--- config.mk ---
export PLATFORM = asap7
export DESIGN_NAME = dma_page_writer_flat
export DESIGN_NICKNAME = d
export VERILOG_FILES = /design/src/rtl/dma_page_writer_pkg.sv /design/src/rtl/dma_page_writer_if.sv /design/src/rtl/dma_page_writer_sync_ff.sv /design/src/rtl/dma_page_writer.sv /design/src/flat_wrapper.sv
export SDC_FILE = /design/constraint.sdc
export NUM_CORES = 1
export LEC_CHECK = 0
export ABC_AREA = 1
export BUFFER_PORTS_ARGS = -buffer_cell BUFx2_ASAP7_75t_R
export CAP_MARGIN = 30
export CORE_ASPECT_RATIO = 1.75
export CORE_MARGIN = 2
export CORE_UTILIZATION = 55
export CORNER = BC
export DETAILED_ROUTE_END_ITERATION = 6
export MAX_ROUTING_LAYER = M5
export PLACE_DENSITY = 0.84
export SLEW_MARGIN = 0
export SYNTH_ARGS = -nofsm -noshare
export SYNTH_HDL_FRONTEND = slang
export SYNTH_HIERARCHICAL = 1
export SYNTH_MINIMUM_KEEP_SIZE = 0
export SYNTH_SLANG_ARGS = --single-unit
--- constraint.sdc ---
# times in ps, capacitances in fF
create_clock -name sys_clk -period 720 [get_ports sys_clk]
set_input_delay 72 -clock sys_clk [delete_from_list [all_inputs] [get_ports sys_clk]]
set_output_delay 72 -clock sys_clk [all_outputs]
set_load 0.5 [all_outputs]
--- src/rtl/dma_page_writer_pkg.sv ---
// dma_page_writer_pkg: shared constants and types for the
// SDRAM DMA page writer and its helpers.
package dma_page_writer_pkg;

    localparam int PAGE_WORDS = 256;
    localparam int PAGE_AW    = 8;

    localparam logic SEL_A = 1'b1;
    localparam logic SEL_B = 1'b0;

    typedef enum logic [1:0] {
        R_IDLE,
        R_REQ,
        R_WAIT_LOW
    } req_state_t;

endpackage

--- src/rtl/dma_page_writer_if.sv ---
// dma_page_writer_if: job control, word stream, line-buffer write
// port and SDRAM arbiter handshake of the DMA page writer.
interface dma_page_writer_if #(
    parameter int ADDR_W = 14
);
    logic              start;
    logic [ADDR_W-1:0] base_page;
    logic [ADDR_W-1:0] page_count;
    logic              in_valid;
    logic [15:0]       in_data;
    logic              in_ready;
    logic [15:0]       buf_wr_data;
    logic [7:0]        buf_wr_addr;
    logic              buf_wr_en_a;
    logic              buf_wr_en_b;
    logic              dma_req;
    logic [ADDR_W-1:0] dma_addr;
    logic              dma_a_b;
    logic              dma_ack;
    logic              is_dma;
    logic              done;

    modport master (
        input  start, base_page, page_count,
        input  in_valid, in_data, dma_ack,
        output in_ready, buf_wr_data, buf_wr_addr,
        output buf_wr_en_a, buf_wr_en_b,
        output dma_req, dma_addr, dma_a_b,
        output is_dma, done
    );

    modport slave (
        output start, base_page, page_count,
        output in_valid, in_data, dma_ack,
        input  in_ready, buf_wr_data, buf_wr_addr,
        input  buf_wr_en_a, buf_wr_en_b,
        input  dma_req, dma_addr, dma_a_b,
        input  is_dma, done
    );
endinterface

--- src/rtl/dma_page_writer_sync_ff.sv ---
// sync_ff: multi-flop synchroniser for a single-bit signal
// arriving from another clock domain.
module sync_ff #(
    parameter int STAGES = 2
) (
    input  logic clk,
    input  logic rst_n,
    input  logic d,
    output logic q
);
    logic [STAGES-1:0] sr;

    // shift the async input through the synchroniser chain
    always_ff @(posedge clk or negedge rst_n) begin
        if (!rst_n) sr <= '0;
        else        sr <= {sr[STAGES-2:0], d};
    end

    assign q = sr[STAGES-1];
endmodule

--- src/rtl/dma_page_writer.sv ---
// dma_page_writer: packs a word stream into ping-pong line-buffer pages
// and hands each full page to the SDRAM arbiter via a 4-phase req/ack.
module dma_page_writer
    import dma_page_writer_pkg::*;
#(
    parameter int ADDR_W      = 14,
    parameter int SYNC_STAGES = 2
) (
    input  logic              sys_clk,
    input  logic              sys_rst_n,
    dma_page_writer_if.master bus
);
    logic               is_dma_q, done_q;
    logic               dma_req_q, dma_a_b_q;
    logic [ADDR_W-1:0]  dma_addr_q;
    logic [ADDR_W-1:0]  base_q, count_q;
    logic [ADDR_W-1:0]  filled_q, issued_q, issued_inc;
    logic               fill_sel, req_sel;
    logic               full_a, full_b;
    logic [PAGE_AW-1:0] fill_cnt;
    logic               ack_s;
    logic               fill_full, req_full;
    logic               in_ready_c, accept, wrap;
    logic               job_start, launch, release_pg;
    req_state_t         state, state_nxt;

    sync_ff #(.STAGES(SYNC_STAGES)) u_ack_sync (
        .clk   (sys_clk),
        .rst_n (sys_rst_n),
        .d     (bus.dma_ack),
        .q     (ack_s)
    );

    assign fill_full  = (fill_sel == SEL_A) ? full_a : full_b;
    assign req_full   = (req_sel == SEL_A) ? full_a : full_b;
    assign in_ready_c = is_dma_q && !fill_full && (filled_q < count_q);
    assign accept     = bus.in_valid && in_ready_c;
    assign wrap       = accept && (int'(fill_cnt) == PAGE_WORDS - 1);
    assign job_start  = !is_dma_q && bus.start;
    assign issued_inc = issued_q + ADDR_W'(1);

    // request FSM state register
    always_ff @(posedge sys_clk or negedge sys_rst_n) begin
        if (!sys_rst_n) state <= R_IDLE;
        else            state <= state_nxt;
    end

    // request FSM next state; stale ack keeps us idle until it drops
    always_comb begin
        state_nxt  = state;
        launch     = 1'b0;
        release_pg = 1'b0;
        unique case (state)
            R_IDLE: begin
                if (is_dma_q && req_full && !ack_s) begin
                    state_nxt = R_REQ;
                    launch    = 1'b1;
                end
            end
            R_REQ: begin
                if (ack_s) state_nxt = R_WAIT_LOW;
            end
            R_WAIT_LOW: begin
                if (!ack_s) begin
                    state_nxt  = R_IDLE;
                    release_pg = 1'b1;
                end
            end
            default: state_nxt = R_IDLE;
        endcase
    end

    // request outputs: address and buffer held for the whole req phase
    always_ff @(posedge sys_clk or negedge sys_rst_n) begin
        if (!sys_rst_n) begin
            dma_req_q  <= 1'b0;
            dma_addr_q <= '0;
            dma_a_b_q  <= 1'b0;
        end else if (launch) begin
            dma_req_q  <= 1'b1;
            dma_addr_q <= base_q + issued_q;
            dma_a_b_q  <= (req_sel == SEL_A);
        end else if (state == R_REQ && ack_s) begin
            dma_req_q  <= 1'b0;
        end
    end

    // job control, fill counters and buffer ping-pong selects
    always_ff @(posedge sys_clk or negedge sys_rst_n) begin
        if (!sys_rst_n) begin
            is_dma_q <= 1'b0;
            done_q   <= 1'b0;
            base_q   <= '0;
            count_q  <= '0;
            filled_q <= '0;
            issued_q <= '0;
            fill_cnt <= '0;
            fill_sel <= SEL_A;
            req_sel  <= SEL_A;
        end else if (job_start) begin
            base_q   <= bus.base_page;
            count_q  <= bus.page_count;
            filled_q <= '0;
            issued_q <= '0;
            fill_cnt <= '0;
            fill_sel <= SEL_A;
            req_sel  <= SEL_A;
            is_dma_q <= (bus.page_count != '0);
            done_q   <= (bus.page_count == '0);
        end else begin
            done_q <= 1'b0;
            if (accept) fill_cnt <= fill_cnt + PAGE_AW'(1);
            if (wrap) begin
                fill_sel <= ~fill_sel;
                filled_q <= filled_q + ADDR_W'(1);
            end
            if (release_pg) begin
                req_sel  <= ~req_sel;
                issued_q <= issued_inc;
                if (issued_inc == count_q) begin
                    done_q   <= 1'b1;
                    is_dma_q <= 1'b0;
                end
            end
        end
    end

    // full flags: set by the filler, cleared by the requester
    always_ff @(posedge sys_clk or negedge sys_rst_n) begin
        if (!sys_rst_n) begin
            full_a <= 1'b0;
            full_b <= 1'b0;
        end else if (job_start) begin
            full_a <= 1'b0;
            full_b <= 1'b0;
        end else begin
            if (release_pg && req_sel == SEL_A)    full_a <= 1'b0;
            else if (wrap && fill_sel == SEL_A)    full_a <= 1'b1;
            if (release_pg && req_sel == SEL_B)    full_b <= 1'b0;
            else if (wrap && fill_sel == SEL_B)    full_b <= 1'b1;
        end
    end

    assign bus.in_ready    = in_ready_c;
    assign bus.buf_wr_data = accept ? bus.in_data : 16'h0000;
    assign bus.buf_wr_addr = fill_cnt;
    assign bus.buf_wr_en_a = accept && (fill_sel == SEL_A);
    assign bus.buf_wr_en_b = accept && (fill_sel == SEL_B);
    assign bus.dma_req     = dma_req_q;
    assign bus.dma_addr    = dma_addr_q;
    assign bus.dma_a_b     = dma_a_b_q;
    assign bus.is_dma      = is_dma_q;
    assign bus.done        = done_q;
endmodule
--- src/flat_wrapper.sv ---
// flat-port wrapper written by rule: the top's interface ports become plain ports
module dma_page_writer_flat import dma_page_writer_pkg::*;
#(
    parameter int ADDR_W      = 14,
    parameter int SYNC_STAGES = 2
)
  (sys_clk, sys_rst_n, bus_start, bus_base_page, bus_page_count, bus_in_valid, bus_in_data, bus_dma_ack, bus_in_ready, bus_buf_wr_data, bus_buf_wr_addr, bus_buf_wr_en_a, bus_buf_wr_en_b, bus_dma_req, bus_dma_addr, bus_dma_a_b, bus_is_dma, bus_done);
  dma_page_writer_if #(.ADDR_W(ADDR_W)) bus_i ();
  input  logic sys_clk;
  input  logic sys_rst_n;
  input wire logic [$bits(bus_i.start)-1:0] bus_start;
  input wire logic [$bits(bus_i.base_page)-1:0] bus_base_page;
  input wire logic [$bits(bus_i.page_count)-1:0] bus_page_count;
  input wire logic [$bits(bus_i.in_valid)-1:0] bus_in_valid;
  input wire logic [$bits(bus_i.in_data)-1:0] bus_in_data;
  input wire logic [$bits(bus_i.dma_ack)-1:0] bus_dma_ack;
  output wire logic [$bits(bus_i.in_ready)-1:0] bus_in_ready;
  output wire logic [$bits(bus_i.buf_wr_data)-1:0] bus_buf_wr_data;
  output wire logic [$bits(bus_i.buf_wr_addr)-1:0] bus_buf_wr_addr;
  output wire logic [$bits(bus_i.buf_wr_en_a)-1:0] bus_buf_wr_en_a;
  output wire logic [$bits(bus_i.buf_wr_en_b)-1:0] bus_buf_wr_en_b;
  output wire logic [$bits(bus_i.dma_req)-1:0] bus_dma_req;
  output wire logic [$bits(bus_i.dma_addr)-1:0] bus_dma_addr;
  output wire logic [$bits(bus_i.dma_a_b)-1:0] bus_dma_a_b;
  output wire logic [$bits(bus_i.is_dma)-1:0] bus_is_dma;
  output wire logic [$bits(bus_i.done)-1:0] bus_done;
  assign bus_i.start = bus_start;
  assign bus_i.base_page = bus_base_page;
  assign bus_i.page_count = bus_page_count;
  assign bus_i.in_valid = bus_in_valid;
  assign bus_i.in_data = bus_in_data;
  assign bus_i.dma_ack = bus_dma_ack;
  assign bus_in_ready = bus_i.in_ready;
  assign bus_buf_wr_data = bus_i.buf_wr_data;
  assign bus_buf_wr_addr = bus_i.buf_wr_addr;
  assign bus_buf_wr_en_a = bus_i.buf_wr_en_a;
  assign bus_buf_wr_en_b = bus_i.buf_wr_en_b;
  assign bus_dma_req = bus_i.dma_req;
  assign bus_dma_addr = bus_i.dma_addr;
  assign bus_dma_a_b = bus_i.dma_a_b;
  assign bus_is_dma = bus_i.is_dma;
  assign bus_done = bus_i.done;
  dma_page_writer #(.ADDR_W(ADDR_W), .SYNC_STAGES(SYNC_STAGES)) u_core (.sys_clk(sys_clk), .sys_rst_n(sys_rst_n), .bus(bus_i));
endmodule
# After elaboration in Yosys (flattened, before gate mapping)
# Index checks and enable logic that the tools add are counted.
classes:
  muxes: 35
  magnitude_cmp: 1
  reduce_logical: 29
  n_addsub: 4
  n_bitwise: 2
  n_eq_ne: 7
ops:
  columns: ["cell", "count"]
  rows:
  - ["2-to-1 mux 14 bit", 4]
  - ["adder 14 x 1 -> 14 bit (second input constant)", 2]
  - ["2-to-1 mux 1 bit", 24]
  - ["2-to-1 mux 16 bit", 1]
  - ["2-to-1 mux 8 bit", 2]
  - ["adder 14 bit", 1]
  - ["== test 14 bit", 1]
  - ["logical AND 1 bit", 14]
  - ["zero test 14 bit", 1]
  - ["< comparator 14 bit", 1]
  - ["nonzero test 14 bit", 1]
  - ["nonzero test 2 bit", 5]
  - ["adder 8 x 1 -> 8 bit (second input constant)", 1]
  - ["== test 8 x 1 -> 1 bit (second input constant)", 1]
  - ["2-to-1 mux 2 bit", 3]
  - ["case mux 2 bit (3 select lines)", 1]
  - ["nonzero test 3 bit", 2]
  - ["!= test 2 bit (second input constant)", 2]
  - ["zero test 1 bit", 3]
  - ["AND reduction 3 bit", 1]
  - ["== test 2 x 1 -> 1 bit (second input constant)", 1]
  - ["== test 2 bit (second input constant)", 1]
  - ["zero test 2 bit", 1]
  - ["!= test 2 x 1 -> 1 bit (second input constant)", 1]
  - ["other kinds (2)", 3]
word_totals:
  input_bits: 49
  elab_cells: 94
  output_inout_bits: 45
  register_bits: 90

# Depth between registers and ports, before layout
logic_depth:
  depth_word: 10
  depth_mapped: 14
  depth_no_buf: 13

# Hierarchy
# The synthesis kept the hierarchy.
modules_own_cells:
  columns: ["module", "instances", "cells_each", "area_per_inst_um2", "seq_area_each_um2"]
  rows:
  - ["dma_page_writer", 1, 722, 96.286, 33.359]
  - ["sync_ff", 1, 5, 0.948, 0.758]

# Least setup slack after synthesis
# No wires, ideal clock.
synth_path:
  path_kind: "register -> output"
  from: "register u_core.count_q[13]"
  to: "output bus_buf_wr_data[10]"
  stages_incl_launch_ff: 11
  t_arrival_ps: 215.0
  required_ps: 648.0
  path_slack_ps: 433.0
  n_path_buf: 2
  cell_sequence: "DFFASRHQNx1 XNOR2x1 AND3x4 NAND2x2 INVx2 NAND2x1 NAND2x2 NOR3x1 BUFx3 BUFx2 AND2x2"
synth_via:
  elab_chain_cells: 4
synth_lines:
  columns: ["element", "line_no", "rtl"]
  rows:
  - ["start: declaration", "dma_page_writer.sv:16", "logic [ADDR_W-1:0] base_q, count_q;"]
  - ["start signal: assignment", "dma_page_writer.sv:102", "count_q <= bus.page_count;"]
  - ["< comparator 14 bit", "dma_page_writer.sv:36", "assign in_ready_c = is_dma_q && !fill_full && (filled_q < count_q);"]
  - ["logical AND 1 bit", "dma_page_writer.sv:36", null]
  - ["logical AND 1 bit", "dma_page_writer.sv:37", "assign accept = bus.in_valid && in_ready_c;"]
  - ["2-to-1 mux 16 bit", "dma_page_writer.sv:145", "assign bus.buf_wr_data = accept ? bus.in_data : 16'h0000;"]
  - ["end: declaration", "flat_wrapper.sv:18", "output wire logic [$bits(bus_i.buf_wr_data)-1:0] bus_buf_wr_data;"]
# Every way passes these cells.

# Worst setup path after layout
layout_path:
  from: "register u_core.is_dma_q (netlist: u_core/bus.is_dma)"
  to: "output bus_buf_wr_data[3]"
layout_via:
  elab_chain_cells: 4
layout_lines:
  columns: ["element", "line_no", "rtl"]
  rows:
  - ["start: declaration", "dma_page_writer.sv:13", "logic is_dma_q, done_q;"]
  - ["start signal: assignment", "dma_page_writer.sv:108", "is_dma_q <= (bus.page_count != '0);"]
  - ["logical AND 1 bit (2 in a row)", "dma_page_writer.sv:36", null]
  - ["logical AND 1 bit", "dma_page_writer.sv:37", null]
  - ["2-to-1 mux 16 bit", "dma_page_writer.sv:145", null]
# Every way passes these cells.

==> results by group <==
Drt
  • M3 wire length: approximately 1.1 mm
  • Via count: about 6.5k
  • WL M2: between 500 and 600 um
  • Wire length per cell: about 1.8 um
  • M4 wire length: ~120 um
  • DRC: 0
  • Drt first pass iters: 4
  • Vias per std cell: 6.30
  • Routed wire length: between 1.5 and 2 mm
  • DRT iter0 DRCs: approximately 120
  • DRT antenna net count: 0

Synth
  • Most common cell in the synthesized netlist: INVx1
  • Post-synthesis sequential area ratio: 0.351
  • Netlist Area Pre-Place: ~97 um2
  • FFs w/ async S/R, synth: 1.00
  • Mean Syn Cell Area: 0.134 um2
  • Yosys top cell area share: 0.351
  • Area contributors post-synth: DFFASRHQNx1 (35%), NAND2x1 (7.2%), XOR2x2 (6.8%), NOR2x1 (6.6%), AO21x1 (5.4%)
  • Flops & latches, synth: 90
  • Synth Instances: a little over 700
  • Synth cell types: 39
  • Yosys warns: 34
  • Largest area contributor in the netlist: DFFASRHQNx1
  • Most instantiated cells after synthesis: INVx1 (99), DFFASRHQNx1 (90), NAND2x1 (80)
  • Main flop type after synthesis: DFFASRHQNx1

Clocking
  • Clk root buf: BUFx4
  • Clock buffer count from CTS: 9
  • Cts hold-fix bufs: 0
  • Sink Count: 90
  • CTS tree: done
  • Post-cts sizing count: 0
  • H-tree depth: 3
  • Setup Buffers After CTS: 0
  • Clk slew on worst S/H paths: between 15 and 20 ps
  • Clock buffer depth: 2
  • Worst-Skew Late Latency: 50 ps

Final layout
  • Final std cells w/o fill: between 1k and 1.5k
  • Final nets: 945
  • Antenna diodes: 0
  • Layout overhead on the synthesized area: 14.7%
  • Share of layout cells above drive strength 1: 0.285

Floorplan
  • # rows: 64
  • Die height: ~22 um
  • Core Area: approximately 170 um2
  • Initial core utilization: 0.563
  • IO Count: 94
  • Die ar.: between 300 and 400 um2
  • Chip width: between 10 and 15 um

Timing
  • Min Hold Slack: 19.5 ps
  • Setup TNS: 0 ps
  • F_max: between 2 and 2.5 GHz
  • Final-report hold violation count: 0
  • Period utilization: 0.575
  • Worst-margin pin slew: approximately 150 ps
  • Slew HR: 0.532
  • Setup Viol. Count Final: 0
  • Unrepaired setup endpoints after global routing: no
  • Clk_skew: about 3.2 ps
  • Max Slew Vio Count: 0
  • Min Tclk post-route: just over 400 ps

GRT
  • First-pass GRT wire length: 3.03 mm
  • GRT Overall Usage: 0.101
  • Overflow left after global routing: 0
  • Largest net degree at the start of global routing: between 50 and 60
  • Vias in the first global route: 6259

Power and ir drop
  • PwrDens: about 9000 nW/um2
  • Total Power: ~0.0010 W
  • Leak: 60.1 nW
  • Peak supply drop: 3.51 mV

Worst hold path
  • Hold path depth: 1
  • Worst hold-check path type: in2reg
  • Hold Startpoint: bus_dma_ack

Place
  • Inst Count DP: ~1k
  • DP Wirelength: around 1.6 mm
  • Gpl congestion: approximately 0.67
  • Input/output buffers: just over 90

Critical path
  • Worst reg2reg path depth: 9
  • Type of the worst setup path: reg2out
  • R2R Setup Slk: between 300 and 400 ps
  • Worst flop-to-flop path startpoint: u_core/bus.is_dma$_DFFE_PN0P_
  • Crit path from: u_core/bus.is_dma$_DFFE_PN0P_
  • CP startpoint kind: flip-flop
  • Setup crit end kind: primary output
  • Worst Path Arrival: roughly 340 ps
  • Worst-path fanout max: 29
  • CP required: between 600 and 700 ps

Status
  • Run status: completed

Flow run
  • Max cap viols: 0
## power by group
group	switching [W]	internal (W)	total, W
sequential	0.0000807	0.000251	0.000332
clock	0.0000647	0.0000560	0.000121
combinational	0.000282	0.000273	0.000555
total	0.000427	0.000580	0.00101
## per-layer routing
metal | vias to the layer above | share of wire | track usage
M2 | 3543 | 0.29 | 0.136
M3 | 306 | 0.58 | 0.187
M1 | 2532 | - | -
M5 | 0 | 0.061 | 0.0325
M7 | - | 0 | -
M6 | 0 | 0 | -
M4 | 84 | 0.065 | 0.0178
## sequential cells by signal, summed over array words and instances, names as in the netlist
| name | cells |
|---|---|
| u_core/base_q | 14 |
| u_core/bus.buf_wr_addr | 8 |
| u_core/bus.dma_a_b | 1 |
| u_core/bus.dma_addr | 14 |
| u_core/bus.dma_req | 1 |
| u_core/bus.done | 1 |
| u_core/bus.is_dma | 1 |
| u_core/count_q | 14 |
| u_core/fill_sel | 1 |
| u_core/filled_q | 14 |
| u_core/full_a | 1 |
| u_core/full_b | 1 |
| u_core/issued_q | 14 |
| u_core/req_sel | 1 |
| u_core/state | 2 |
| u_core/u_ack_sync/sr | 2 |
## layout by cell type, fill, tap and decap left out, types with 3 or more instances in the layout
master / n
INVx1: 99
BUFx2: 94
DFFASRHQNx1: 90
TIEHIx1: 90
NAND2x1: 80
NOR2x1: 73
AO21x1: 60
XOR2x2: 41
AND2x2: 35
AOI21x1: 32
OAI21x1: 28
AND3x1: 26
NAND2x2: 22
NAND3x1: 22
NOR3x1: 10
XNOR2x2: 10
BUFx4: 9
MAJx2: 7
NOR2x2: 7
INVx3: 6
INVx2: 6
OAI22x1: 6
OR4x1: 6
OA21x2: 6
AO22x1: 5
AO32x1: 5
AOI22x1: 3
## metrics by stage
stage          setup WS (ps)  area, um2   util
6_report                 306        112  0.646
3_5_place_dp             347        110  0.636
4_1_cts                  307        112  0.646
2_1_floorplan            433        101      -
5_1_grt                  292        112  0.646
3_3_place_gp             337        109  0.633
## worst max-delay path, cell delays in order, from the launching register on
cell and delay [ps]:
DFFASRHQNx1 103, AO21x1 25, AOI211x1 9, AND2x2 21, NAND2x2 12, NOR3x1 61, AND2x2 38, BUFx2 14
## final timing paths
kind,endpoint
max in group asynchronous,u_core/count_q[2]$_DFFE_PN0P_
max,bus_buf_wr_data[3]
max reg2reg,u_core/filled_q[3]$_DFFE_PN0P_
min reg2reg,u_core/u_ack_sync/sr[1]$_DFF_PN0_
min in group asynchronous,u_core/u_ack_sync/sr[0]$_DFF_PN0_
min,u_core/u_ack_sync/sr[0]$_DFF_PN0_
## cell families after synthesis
| logic type | after synthesis | share of synthesized area |
|---|---|---|
| compound gates | 147 | 0.162 |
| xor+xnor | 54 | 0.0895 |
| fa+ha+maj | 9 | 0.0136 |
| buf+inv | 138 | 0.0777 |
| flops | 90 | 0.351 |
| other cells | 2 | 0.000900 |
| simple gates | 287 | 0.305 |
## final cells by class
| class | count | area, um2 |
|---|---|---|
| clock buffers | 13 | 1.57 |
| clock inverters | 3 | 0.248 |
| fillers | 964 | 61.1 |
| inverters | 109 | 4.97 |
| multi-input cells | 497 | 55.5 |
| flip-flops and latches | 90 | 34.1 |
| well taps | 128 | 3.73 |
| tie cells | 90 | 3.94 |
| repair buffers | 97 | 7.48 |
(Power assumes the default switching activity.)
